--- config.mk ---
export PLATFORM = ihp-sg13g2
export DESIGN_NAME = pipe_add_sub
export DESIGN_NICKNAME = d
export VERILOG_FILES = /design/src/rtl/alu_pkg.sv /design/src/rtl/pipe_add_stage.sv /design/src/rtl/pipe_add_sub.sv
export SDC_FILE = /design/constraint.sdc
export NUM_CORES = 1
export LEC_CHECK = 0
export BUFFER_PORTS_ARGS = -buffer_cell sg13g2_buf_2
export CORE_AREA = 20 20 168 98
export CTS_CLUSTER_DIAMETER = 30
export DETAILED_ROUTE_END_ITERATION = 12
export DIE_AREA = 0 0 188 118
export HOLD_SLACK_MARGIN = 0.08
export PLACE_DENSITY = 0.6
export REMOVE_ABC_BUFFERS = 1
export SLEW_MARGIN = 15
export SYNTH_ARGS = -nofsm -noshare
export SYNTH_HDL_FRONTEND = slang
export SYNTH_SLANG_ARGS = --single-unit
--- constraint.sdc ---
create_clock -name clk -period 2.3 [get_ports clk]
set_clock_uncertainty 0.15 [all_clocks]
set_input_delay 0.23 -clock clk [delete_from_list [all_inputs] [get_ports clk]]
set_output_delay 0.23 -clock clk [all_outputs]
set_load 0.1 [all_outputs]
--- src/rtl/alu_pkg.sv ---
// Shared ALU definitions: the add/subtract op encoding and the signed saturation limits.
package alu_pkg;

    typedef enum logic {
        OP_ADD = 1'b0,
        OP_SUB = 1'b1
    } op_e;

    localparam int SAT_MAX_WIDTH = 64;

    // Largest positive two's-complement value of a w-bit word (0x7F..F).
    function automatic logic [SAT_MAX_WIDTH-1:0] sat_pos(input int unsigned w);
        return (64'd1 << (w - 1)) - 64'd1;
    endfunction

    // Most negative two's-complement value of a w-bit word (0x80..0).
    function automatic logic [SAT_MAX_WIDTH-1:0] sat_neg(input int unsigned w);
        return 64'd1 << (w - 1);
    endfunction

endpackage

--- src/rtl/pipe_add_stage.sv ---
// One pipeline stage of pipe_add_sub: adds its CHUNK-bit slice with the incoming carry and
// registers the partial result alongside the still-unprocessed operand bits.
module pipe_add_stage #(
    parameter int WIDTH = 8,
    parameter int CHUNK = 2,
    parameter int IDX   = 0
) (
    input  logic             clk,
    input  logic             rst_n,
    input  logic             adv,
    input  logic             v_in,
    input  logic [WIDTH-1:0] a_in,
    input  logic [WIDTH-1:0] bx_in,
    input  logic [WIDTH-1:0] s_in,
    input  logic             cin,
    output logic             v_out,
    output logic [WIDTH-1:0] a_out,
    output logic [WIDTH-1:0] bx_out,
    output logic [WIDTH-1:0] s_out,
    output logic             cout,
    output logic             c_msb
);

    localparam int LSB = IDX * CHUNK;

    logic [CHUNK-1:0] a_c;
    logic [CHUNK-1:0] b_c;
    logic [CHUNK:0]   sum;
    logic [WIDTH-1:0] s_next;
    logic             msb_cin;

    assign a_c = a_in[LSB +: CHUNK];
    assign b_c = bx_in[LSB +: CHUNK];
    assign sum = {1'b0, a_c} + {1'b0, b_c} + (CHUNK + 1)'(cin);

    // The carry into the chunk's top bit is recovered from that bit's sum and operands;
    // only the last stage's copy matters (it feeds the overflow flag).
    assign msb_cin = sum[CHUNK-1] ^ a_c[CHUNK-1] ^ b_c[CHUNK-1];

    // NOTE: every variable written in always_comb gets a full default first, so no path
    // leaves it unassigned and no latch is inferred.
    always_comb begin
        s_next = s_in;
        s_next[LSB +: CHUNK] = sum[CHUNK-1:0];
    end

    // NOTE: the datapath registers are reset along with the valid bit so the visible outputs
    // read as zero during reset; the valid bit alone decides whether the data means anything.
    always_ff @(posedge clk or negedge rst_n) begin
        if (!rst_n) begin
            v_out  <= 1'b0;
            a_out  <= '0;
            bx_out <= '0;
            s_out  <= '0;
            cout   <= 1'b0;
            c_msb  <= 1'b0;
        end else if (adv) begin
            // NOTE: non-blocking assignments for all clocked state, so every stage samples
            // its neighbour's pre-edge value regardless of evaluation order.
            v_out  <= v_in;
            a_out  <= a_in;
            bx_out <= bx_in;
            s_out  <= s_next;
            cout   <= sum[CHUNK];
            c_msb  <= msb_cin;
        end
    end

endmodule

--- src/rtl/pipe_add_sub.sv ---
// Pipelined add/subtract, one CHUNK = WIDTH/STAGES bit slice per stage (WIDTH must be a multiple
// of STAGES). Define SATURATE_EN to clamp signed overflow instead of wrapping.
module pipe_add_sub
    import alu_pkg::*;
#(
    parameter int WIDTH  = 8,
    parameter int STAGES = 4
) (
    input  logic             clk,
    input  logic             rst_n,
    input  logic             in_valid,
    output logic             in_ready,
    input  logic [WIDTH-1:0] a,
    input  logic [WIDTH-1:0] b,
    input  logic             op,
    output logic             out_valid,
    input  logic             out_ready,
    output logic [WIDTH-1:0] result,
    output logic             carry,
    output logic             overflow
);

    localparam int CHUNK = WIDTH / STAGES;

    logic             adv;
    logic [WIDTH-1:0] b_eff;

    logic             v_q   [STAGES];
    logic [WIDTH-1:0] a_q   [STAGES];
    logic [WIDTH-1:0] bx_q  [STAGES];
    logic [WIDTH-1:0] s_q   [STAGES];
    logic             c_q   [STAGES];
    logic             cm_q  [STAGES];

    logic [WIDTH-1:0] wrapped;

    // The whole pipe moves as one; a stalled output freezes every stage.
    assign adv      = !out_valid || out_ready;
    assign in_ready = adv;

    // Subtraction is a + ~b + 1, the +1 coming in as stage 0's carry.
    assign b_eff = (op_e'(op) == OP_SUB) ? ~b : b;

    for (genvar k = 0; k < STAGES; k++) begin : g_stage
        if (k == 0) begin : g_first
            pipe_add_stage #(.WIDTH(WIDTH), .CHUNK(CHUNK), .IDX(k)) u_stage (
                .clk    (clk),
                .rst_n  (rst_n),
                .adv    (adv),
                .v_in   (in_valid),
                .a_in   (a),
                .bx_in  (b_eff),
                .s_in   ({WIDTH{1'b0}}),
                .cin    (op),
                .v_out  (v_q[k]),
                .a_out  (a_q[k]),
                .bx_out (bx_q[k]),
                .s_out  (s_q[k]),
                .cout   (c_q[k]),
                .c_msb  (cm_q[k])
            );
        end else begin : g_next
            pipe_add_stage #(.WIDTH(WIDTH), .CHUNK(CHUNK), .IDX(k)) u_stage (
                .clk    (clk),
                .rst_n  (rst_n),
                .adv    (adv),
                .v_in   (v_q[k-1]),
                .a_in   (a_q[k-1]),
                .bx_in  (bx_q[k-1]),
                .s_in   (s_q[k-1]),
                .cin    (c_q[k-1]),
                .v_out  (v_q[k]),
                .a_out  (a_q[k]),
                .bx_out (bx_q[k]),
                .s_out  (s_q[k]),
                .cout   (c_q[k]),
                .c_msb  (cm_q[k])
            );
        end
    end

    // Outputs are pure functions of the last stage's registers, so they hold while stalled.
    assign out_valid = v_q[STAGES-1];
    assign wrapped   = s_q[STAGES-1];
    assign carry     = c_q[STAGES-1];
    assign overflow  = cm_q[STAGES-1] ^ c_q[STAGES-1];

`ifdef SATURATE_EN
    localparam logic [WIDTH-1:0] SAT_MAX = WIDTH'(sat_pos(WIDTH));
    localparam logic [WIDTH-1:0] SAT_MIN = WIDTH'(sat_neg(WIDTH));

    // A positive overflow wraps to a negative-looking word, and vice versa.
    assign result = !overflow ? wrapped : (wrapped[WIDTH-1] ? SAT_MAX : SAT_MIN);
`else
    assign result = wrapped;
`endif

endmodule
==> run_results.csv, run 1 <==
group,metric,value,unit
status,status,"finished, final reports clean",
logic_synthesis,netlist-cell-type-count,16,
placed_design,place_congestion,0.510,
global_routing,gr-usage-all-layers,0.0395,
timing,period_minus_slack,1460,ps
cells_and_area,drive_above_1_share,0.176,
logic_synthesis,syn_inst,182,
clocking,clockRootBuffer,"buf_8",
global_routing,grt_use_metal2,0.0995,
min_path,hold_path_startpoint,"in_valid",
clocking,cts_htree_levels,3,
worst_setup_path,crit_arrival,1080,ps
global_routing,grt_pass1_wl,9730,um
worst_setup_path,r2r_start,"g_stage[3].g_next.u_stage.v_out",
logic_synthesis,synth_top_area_frac,0.617,
cells_and_area,final_cell_mix,"53 x dfrbpq_1, 37 x mux2_1, 32 x buf_2, 23 x nand2_1, 23 x o21ai_1",
floorplan,die_w,188,um
cells_and_area,instances_no_fill,239,
logic_synthesis,yosys.area.top_type,"dfrbpq_1",
power,p_leak,395,nW
min_path,holdPathEnd,"g_stage[0].g_first.u_stage.v_out",
global_routing,metal4_usage,0,
detailed_routing,postRouteAntennaNets,0,
logic_synthesis,ys_ff_latch,53,
detailed_routing,wl_per_cell,25.4,um
flow_run,maxCapViolCount,0,
clocking,cts_sinks,53,
detailed_routing,wirelength,6080,um
worst_setup_path,path_max_fanout,8,
clocking,numCtsBuffers,9,
worst_setup_path,cpPeakStageDelay,240,ps
clocking,clockBufferDepth,2,
timing,finalHoldViolations,0,
timing,fanout_violations,0,
power,power.total,3.52,mW
worst_setup_path,cpMaxStageDelayCell,"buf_2",
timing,fin_ws,843,ps
global_routing,grt_start_max_net_pins,9,
clocking,postCtsHoldBufs,0,
cells_and_area,n_antenna_cell,0,
clocking,clk_latency,170,ps
detailed_routing,first_pass_iters,4,
global_routing,grt_overflow_total,0,
floorplan,taps,0,
min_path,hold_depth,2,
timing,slew-limit-headroom,0.905,
detailed_routing,vias,1380,
worst_setup_path,crit_type,"register to output port",
logic_synthesis,syn_area,0.00421,sq mm
worst_setup_path,regToRegSetupSlack,950,ps
placed_design,place_inst,225,
global_routing,grt-busiest-layer,"Metal2",
floorplan,dieArea,0.0222,sq mm
power,ir_drop,5200,uV
clocking,cts_resized,0,
logic_synthesis,ys_warn_count,1,
timing,timing.hold.ws,96.8,ps
floorplan,core,0.0106,sq mm
cells_and_area,layout.nets,259,
clocking,cts_tree,"done",
cells_and_area,nFillCells,600,
timing,tightest_slew,238,ps
worst_setup_path,crit_chain,"nor2b_2 > inv_1 > buf_1 > buf_2",
logic_synthesis,synthTopCellsByArea,"dfrbpq_1 62%, mux2_1 16%, xnor2_1 5.9%",
logic_synthesis,avgSynthCellArea,23.1,sq um
worst_setup_path,critPathLaunchType,"register",
detailed_routing,drc,0,
timing,rsz0062_at_grt,"no",
timing,final-max-slew-violation-count,0,
cells_and_area,multiInputGateArea,0.00150,sq mm
timing,setup_viol,0,
timing,post-route-period-util,0.634,
clocking,clk_pin_slew,30,ps
worst_setup_path,reg2reg_to,"g_stage[0].g_first.u_stage.a_out[7]",
detailed_routing,vias_per_cell,5.77,
min_path,hold_path.class,"input port to register",
worst_setup_path,worst_setup_path_end_kind,"output port",
cells_and_area,final_common_cell,"dfrbpq_1",
floorplan,start_util,0.396,
placed_design,io_buffers,32,
global_routing,use_metal3,0.0630,
timing,clock.fmax,686,MHz
detailed_routing,drt-initial-drc-count,58,
floorplan,row_count,19,
placed_design,hpwl,4610,um
cells_and_area,ff_latch_area,0.00260,sq mm
power,power_density,732,mW/mm^2
clocking,postCtsSetupRepairBufs,0,
logic_synthesis,synth-seq-area-share,0.617,
placed_design,dp_slack,882,ps
worst_setup_path,ff2ff_path_depth,5,
cells_and_area,final_core_utilization,0.453,
cells_and_area,syn_to_final_growth,14.3,%
global_routing,grt_pass1_vias,1547,
global_routing,antenna_found_initial,0,
worst_setup_path,required,1920,ps
floorplan,num_io_pins,33,
floorplan,dieHeight,118,um
-- cell usage after synthesis --
master / instances
dfrbpq_1: 53
mux2_1: 37
nand2_1: 23
o21ai_1: 23
xnor2_1: 17
xor2_1: 6
inv_1: 5
a221oi_1: 3
buf_1: 3
buf_2: 3
nand2b_1: 3
a21oi_1: 2
a21o_1: 1
buf_4: 1
buf_8: 1
nor2b_2: 1
-- cell families after synthesis --
group	after synthesis	synth area share
xor gates and xnor gates	23	0.0794
and+or+nand+nor	27	0.0492
DFF	53	0.617
muxes	37	0.160
buffers and inverters	13	0.0272
AOI/OAI and AO/OA	29	0.0673
-- flip-flops by register name, indices dropped and copies added (netlist names), 2 cells and up --
name / cells
g_stage.g_first.u_stage.s_out: 2
g_stage.g_next.u_stage.cout: 3
g_stage.g_first.u_stage.a_out: 6
g_stage.g_next.u_stage.s_out: 18
g_stage.g_next.u_stage.a_out: 6
g_stage.g_first.u_stage.bx_out: 6
g_stage.g_next.u_stage.v_out: 3
g_stage.g_next.u_stage.bx_out: 6
-- how the worst max path moves through the flow --
stage,endpoint,slack (ps),start
6_report,in_ready,840,g_stage[3].g_next.u_stage.v_out
5_1_grt,in_ready,740,g_stage[3].g_next.u_stage.v_out
2_1_floorplan,g_stage[0].g_first.u_stage.a_out[2],-90,g_stage[3].g_next.u_stage.v_out
3_5_place_dp,g_stage[2].g_next.u_stage.a_out[7],880,out_ready
3_3_place_gp,g_stage[0].g_first.u_stage.a_out[7],910,out_ready
4_1_cts,in_ready,800,g_stage[3].g_next.u_stage.v_out
-- routing by layer --
layer	vias to the layer above	part of all wire	wire (um)
Metal1	782	-	-
Metal2	593	0.57	3460
Metal3	5	0.43	2600
Metal4	0	0.0028	17
Metal5	-	0	0
-- where the power goes --
| part | internal, mW | switching (mW) |
|---|---|---|
| Sequential | 1.80 | 0.169 |
| Combinational | 0.427 | 0.622 |
| Clock | 0.292 | 0.213 |
| Total | 2.52 | 1.00 |
-- through the flow --
stage / setup TNS (ps) / area (sq um)
after global placement: 0 / 4550
after global routing: 0 / 4810
after CTS: 0 / 4780
after floorplan: -3300 / 4120
after detailed placement: 0 / 4550
final: 0 / 4810
-- layout make-up --
class / count / area share
clock buffer: 9 / 0.0442
clock inverter: 3 / 0.00340
inverter: 5 / 0.00566
multi-input combinational: 116 / 0.311
sequential: 53 / 0.540
timing repair buffer: 53 / 0.0958
-- worst max-delay path, delay by kind of cell (launching register included) --
family,cells,cell delay [ps]
buffers and inverters,3,570
AND/OR/NAND/NOR,1,150
flip-flops,1,180
No activity file was read; power rests on OpenSTA's default activity.
==> run 2, diff against run 1 <==
==> constraint.sdc (replaced) <==
create_clock -name clk -period 1.5 [get_ports clk]
set_clock_uncertainty 0.15 [all_clocks]
set_input_delay 0.15 -clock clk [delete_from_list [all_inputs] [get_ports clk]]
set_output_delay 0.15 -clock clk [all_outputs]
set_load 0.1 [all_outputs]
==> run_results.csv, run 2 (synthesized netlist as in run 1, its figures left out) <==
group,metric,value,unit
status,status,"finished, final reports clean",
floorplan,core,0.0106,sq mm
worst_setup_path,worst_setup_path_end_kind,"output port",
worst_setup_path,crit_arrival,1000,ps
floorplan,dieArea,0.0222,sq mm
timing,setup_viol,0,
detailed_routing,first_pass_iters,4,
min_path,hold_path.class,"input port to register",
placed_design,place_congestion,0.512,
cells_and_area,multiInputGateArea,0.00150,sq mm
global_routing,grt_overflow_total,0,
global_routing,grt_pass1_wl,9780,um
cells_and_area,largest_register_ffs,18,
worst_setup_path,critPathLaunchType,"register",
detailed_routing,drt-initial-drc-count,60,
floorplan,row_count,19,
clocking,cts_resized,0,
detailed_routing,postRouteAntennaNets,0,
floorplan,die_w,188,um
global_routing,grt_start_max_net_pins,9,
timing,rsz0062_at_grt,"no",
cells_and_area,nFillCells,594,
cells_and_area,layout.nets,277,
clocking,cts_sinks,53,
placed_design,place_inst,227,
timing,tightest_slew,219,ps
cells_and_area,drive_above_1_share,0.191,
worst_setup_path,cpPeakStageDelay,200,ps
placed_design,hpwl,4600,um
clocking,clockBufferDepth,2,
cells_and_area,final_cell_mix,"53 x dfrbpq_1, 37 x mux2_1, 34 x buf_2, 23 x nand2_1, 23 x o21ai_1",
clocking,clk_pin_slew,30,ps
clocking,clk_latency,170,ps
timing,final-max-slew-violation-count,0,
detailed_routing,drc,0,
timing,timing.hold.ws,95.3,ps
detailed_routing,vias,1461,
global_routing,grt_use_metal2,0.0956,
power,power.total,5.45,mW
timing,fanout_violations,0,
detailed_routing,wirelength,6160,um
floorplan,taps,0,
cells_and_area,final_common_cell,"dfrbpq_1",
cells_and_area,top_register,"g_stage.g_next.u_stage.s_out",
power,power_density,1060,mW/mm^2
clocking,cts_tree,"done",
clocking,clockRootBuffer,"buf_8",
timing,post-route-period-util,0.869,
power,ir_drop,8940,uV
global_routing,antenna_found_initial,0,
worst_setup_path,crit_chain,"nor2b_2 > inv_1 > buf_4 > buf_2",
cells_and_area,instances_no_fill,257,
worst_setup_path,path_max_fanout,7,
flow_run,maxCapViolCount,0,
worst_setup_path,required,1200,ps
timing,clock.fmax,767,MHz
timing,period_minus_slack,1300,ps
global_routing,use_metal3,0.0644,
cells_and_area,ff_latch_area,0.00260,sq mm
floorplan,num_io_pins,33,
floorplan,dieHeight,118,um
floorplan,start_util,0.396,
timing,finalHoldViolations,0,
timing,fin_ws,197,ps
placed_design,io_buffers,32,
clocking,numCtsBuffers,9,
detailed_routing,vias_per_cell,5.68,
timing,slew-limit-headroom,0.913,
global_routing,gr-usage-all-layers,0.0390,
global_routing,grt-busiest-layer,"Metal2",
global_routing,metal4_usage,0,
worst_setup_path,crit_type,"register to output port",
global_routing,grt_pass1_vias,1621,
worst_setup_path,cpMaxStageDelayCell,"buf_2",
placed_design,dp_slack,304,ps
cells_and_area,n_antenna_cell,0,
clocking,cts_htree_levels,3,
power,p_leak,379,nW
detailed_routing,wl_per_cell,24.0,um
cells_and_area,syn_to_final_growth,21.8,%
==> run 2: changes by cell type in the layout (fill, tap and decap cells not counted) <==
| cell | before | now |
|---|---|---|
| buf_4 | 0 | 5 |
| buf_2 | 32 | 34 |
| buf_1 | 19 | 14 |
| dlygate4sd3_1 | 2 | 18 |
==> run 2: metrics by stage <==
stage,setup TNS (ps),utilization,cell area (sq um)
floorplan,-34350,-,4120
global placement,0,0.433,4600
detailed placement,0,0.433,4600
CTS,0,0.483,5120
global route,0,0.483,5120
finish,0,0.483,5120
==> run 2: area by class of cell <==
class,count,area share
inverters,5,0.00531
clock buffers,9,0.0414
repair buffers,71,0.152
clock inverters,3,0.00319
multi-input cells,116,0.292
flip-flops and latches,53,0.507
==> run 2: metal layers <==
metal	share of wire	routed length, um
Metal4	0.013	80
Metal3	0.44	2740
Metal5	0	0
Metal2	0.54	3340
==> run 2: where the power goes <==
| group | internal, mW | switching [mW] |
|---|---|---|
| registers | 2.75 | 0.253 |
| clock network | 0.447 | 0.319 |
| logic | 0.718 | 0.963 |
| total | 3.92 | 1.54 |
==> run 2: path summary, 6_finish.rpt <==
| kind | endpoint | slack (ps) | cells past startpoint | start |
|---|---|---|---|---|
| max | in_ready | 200 | 4 | g_stage[3].g_next.u_stage.v_out |
| max reg2reg | g_stage[0].g_first.u_stage.bx_out[3] | 210 | 4 | g_stage[3].g_next.u_stage.v_out |
| min in group asynchronous | g_stage[2].g_next.u_stage.s_out[0] | 430 | 2 | rst_n |
| min | g_stage[1].g_next.u_stage.s_out[2] | 100 | 3 | out_ready |
| max in group asynchronous | g_stage[0].g_first.u_stage.a_out[5] | 300 | 4 | rst_n |
| min reg2reg | g_stage[2].g_next.u_stage.s_out[4] | 130 | 2 | g_stage[2].g_next.u_stage.s_out[4] |
==> run 2: timing repair <==
action / 4_1_cts / 5_1_grt
setup buffers: 0 / 0
endpoints found under the hold margin: 21 / 0
hold buffers: 18 / 0
==> run 2: worst max-delay path: cells and delay by family, from the launching register on <==
family	cells	cell delay (ps)
simple gates	1	170
flops	1	180
buf+inv	3	480
==> run 3, diff against run 2 <==
--- a/config.mk
+++ b/config.mk
@@ -5,11 +5,12 @@
 export SDC_FILE = /design/constraint.sdc
 export NUM_CORES = 1
 export LEC_CHECK = 0
+export ABC_AREA = 1
 export BUFFER_PORTS_ARGS = -buffer_cell sg13g2_buf_2
-export CORE_AREA = 20 20 168 98
+export CORE_AREA = 20 20 170 99
 export CTS_CLUSTER_DIAMETER = 30
 export DETAILED_ROUTE_END_ITERATION = 12
-export DIE_AREA = 0 0 188 118
+export DIE_AREA = 0 0 190 119
 export HOLD_SLACK_MARGIN = 0.08
 export PLACE_DENSITY = 0.6
 export REMOVE_ABC_BUFFERS = 1
==> run_results.csv, run 3 <==
group,metric,value,unit
detailed_routing,postRouteAntennaNets,0,
cells_and_area,n_antenna_cell,0,
clocking,postCtsHoldBufs,14,
logic_synthesis,avgSynthCellArea,20.0,sq um
floorplan,dieHeight,119,um
clocking,clockRootBuffer,"buf_8",
placed_design,place_congestion,0.496,
placed_design,dp_slack,362,ps
detailed_routing,wirelength,5990,um
timing,period_minus_slack,1160,ps
cells_and_area,multiInputGateArea,0.00139,sq mm
logic_synthesis,synth-seq-area-share,0.602,
logic_synthesis,yosysMostFrequentCell,"dfrbpq_1",
clocking,cts_htree_levels,3,
cells_and_area,top_register,"g_stage.g_next.u_stage.s_out",
detailed_routing,wl_metal2,2980,um
worst_setup_path,required,1200,ps
global_routing,grt_start_max_net_pins,9,
clocking,postCtsSetupRepairBufs,0,
floorplan,num_io_pins,33,
clocking,cts_resized,0,
logic_synthesis,yosys.area_share.simple,0.114,
timing,post-route-period-util,0.771,
power,comb_power_share,0.292,
clocking,clk_latency,170,ps
power,power.internal,3.71,mW
placed_design,place_area,0.00458,sq mm
floorplan,start_util,0.381,
placed_design,hpwl,4580,um
cells_and_area,final_cell_mix,"53 x dfrbpq_1, 35 x nand2_1, 34 x buf_2, 21 x o21ai_1, 20 x buf_1",
timing,timing.hold.ws,96.1,ps
placed_design,io_buffers,32,
clocking,clockBufferDepth,2,
power,ir_drop,10100,uV
timing,fanout_violations,0,
cells_and_area,final_area,0.00504,sq mm
timing,slew-limit-headroom,0.908,
cells_and_area,ff_latch_area,0.00260,sq mm
worst_setup_path,critPathLaunchType,"register",
floorplan,row_count,20,
worst_setup_path,crit_type,"register to output port",
timing,tightest_slew,231,ps
cells_and_area,nFillCells,657,
clocking,cts_sinks,53,
detailed_routing,wl_per_cell,20.8,um
detailed_routing,metal4_length,67,um
min_path,hold_path.class,"input port to register",
cells_and_area,drive_above_1_share,0.174,
clocking,clk_pin_slew,30,ps
timing,fin_ws,343,ps
logic_synthesis,synthTopCellsByArea,"dfrbpq_1 60%, mux2_1 8.0%, nand2_1 5.9%",
detailed_routing,drt-initial-drc-count,42,
logic_synthesis,syn_inst,216,
timing,clock.fmax,865,MHz
timing,final-max-slew-violation-count,0,
power,seq_power_share,0.559,
global_routing,grt_pass1_wl,9860,um
logic_synthesis,syn_area,0.00431,sq mm
power,p_leak,427,nW
flow_run,maxCapViolCount,0,
logic_synthesis,synth_ff_type,"dfrbpq_1",
cells_and_area,final_common_cell,"dfrbpq_1",
logic_synthesis,synthMuxAreaShare,0.0799,
power,switching_share,0.293,
logic_synthesis,ys_top_cells_by_count,"53 x dfrbpq_1, 35 x nand2_1, 21 x o21ai_1, 19 x mux2_1, 19 x nor2_1",
logic_synthesis,synth_top_area_frac,0.602,
logic_synthesis,ys_warn_count,1,
detailed_routing,routed-wl-metal3,2940,um
logic_synthesis,synth_compound_area_frac,0.0850,
floorplan,taps,0,
logic_synthesis,ys_ff_latch,53,
power,pwr-share-clk,0.148,
detailed_routing,vias,1569,
cells_and_area,layout.nets,308,
global_routing,grt_overflow_total,0,
clocking,cts_tree,"done",
logic_synthesis,yosys.area.top_type,"dfrbpq_1",
timing,rsz0062_at_grt,"no",
power,power_density,1040,mW/mm^2
timing,finalHoldViolations,0,
cells_and_area,largest_register_ffs,18,
logic_synthesis,netlist-cell-type-count,21,
worst_setup_path,path_max_fanout,7,
cells_and_area,syn_to_final_growth,16.9,%
logic_synthesis,synth_comb_area_leader,"simple AND/OR/NAND/NOR gates",
detailed_routing,drc,0,
global_routing,antenna_found_initial,0,
logic_synthesis,synth_xor_area_frac,0.0438,
timing,setup_viol,0,
cells_and_area,final_core_utilization,0.445,
floorplan,dieArea,0.0226,sq mm
global_routing,gr-usage-all-layers,0.0390,
worst_setup_path,crit_arrival,860,ps
status,status,"finished, final reports clean",
timing,fin_setup_tns,0,ps
power,p_switching,1.54,mW
worst_setup_path,worst_setup_path_end_kind,"output port",
clocking,numCtsBuffers,9,
floorplan,core,0.0113,sq mm
detailed_routing,vias_per_cell,5.45,
detailed_routing,first_pass_iters,4,
global_routing,grt_pass1_vias,1721,
floorplan,die_w,190,um
run 3: kinds of logic after synthesis:
logic type / Yosys count
simple gates: 64
flops: 53
compound gates: 40
buf+inv: 27
mux: 19
xor+xnor: 13
run 3: critical path, cell delays in order, from the launching register on:
cell and delay (ps):
dfrbpq_1 180, nor2b_2 170, inv_2 110, buf_2 220
run 3: power groups by stage:
stage | logic [mW] | registers (mW) | clock network [mW]
after floorplan | 0.779 | 3.35 | 0
after global placement | 1.51 | 2.96 | 0
after detailed placement | 1.53 | 2.97 | 0
after CTS | 1.56 | 2.95 | 0.802
after global routing | 1.66 | 3.00 | 0.852
final | 1.54 | 2.94 | 0.778
run 3: cell type report:
class	count	share of cell area
clock buffer	9	0.0421
clock inverter	3	0.00324
inverter	17	0.0212
multi-input combinational	136	0.276
sequential	53	0.515
timing repair buffer	70	0.143
run 3: final timing paths:
check | startpoint | end | slack, ps | cells after the start
setup / recovery | g_stage[3].g_next.u_stage.v_out | in_ready | 340 | 3
hold / removal | a[0] | g_stage[0].g_first.u_stage.s_out[0] | 100 | 4
setup reg to reg | g_stage[3].g_next.u_stage.v_out | g_stage[1].g_next.u_stage.a_out[4] | 370 | 4
hold reg to reg | g_stage[3].g_next.u_stage.s_out[1] | g_stage[3].g_next.u_stage.s_out[1] | 130 | 2
max in group asynchronous | rst_n | g_stage[0].g_first.u_stage.bx_out[6] | 380 | 4
min in group asynchronous | rst_n | g_stage[1].g_next.u_stage.s_out[2] | 420 | 2
run 3: per-layer routing:
| metal | vias up | share of wire | global-route usage |
|---|---|---|---|
| Metal4 | 0 | 0.011 | 0 |
| Metal1 | 887 | - | - |
| Metal5 | - | 0 | 0 |
| Metal3 | 6 | 0.49 | 0.0716 |
| Metal2 | 676 | 0.50 | 0.0860 |
run 3: metrics by stage:
| step | cells | total power [mW] |
|---|---|---|
| 6_report | 288 | 5.25 |
| 2_1_floorplan | 206 | 4.13 |
| 3_3_place_gp | 262 | 4.47 |
| 3_5_place_dp | 262 | 4.50 |
| 4_1_cts | 288 | 5.31 |
| 5_1_grt | 288 | 5.51 |
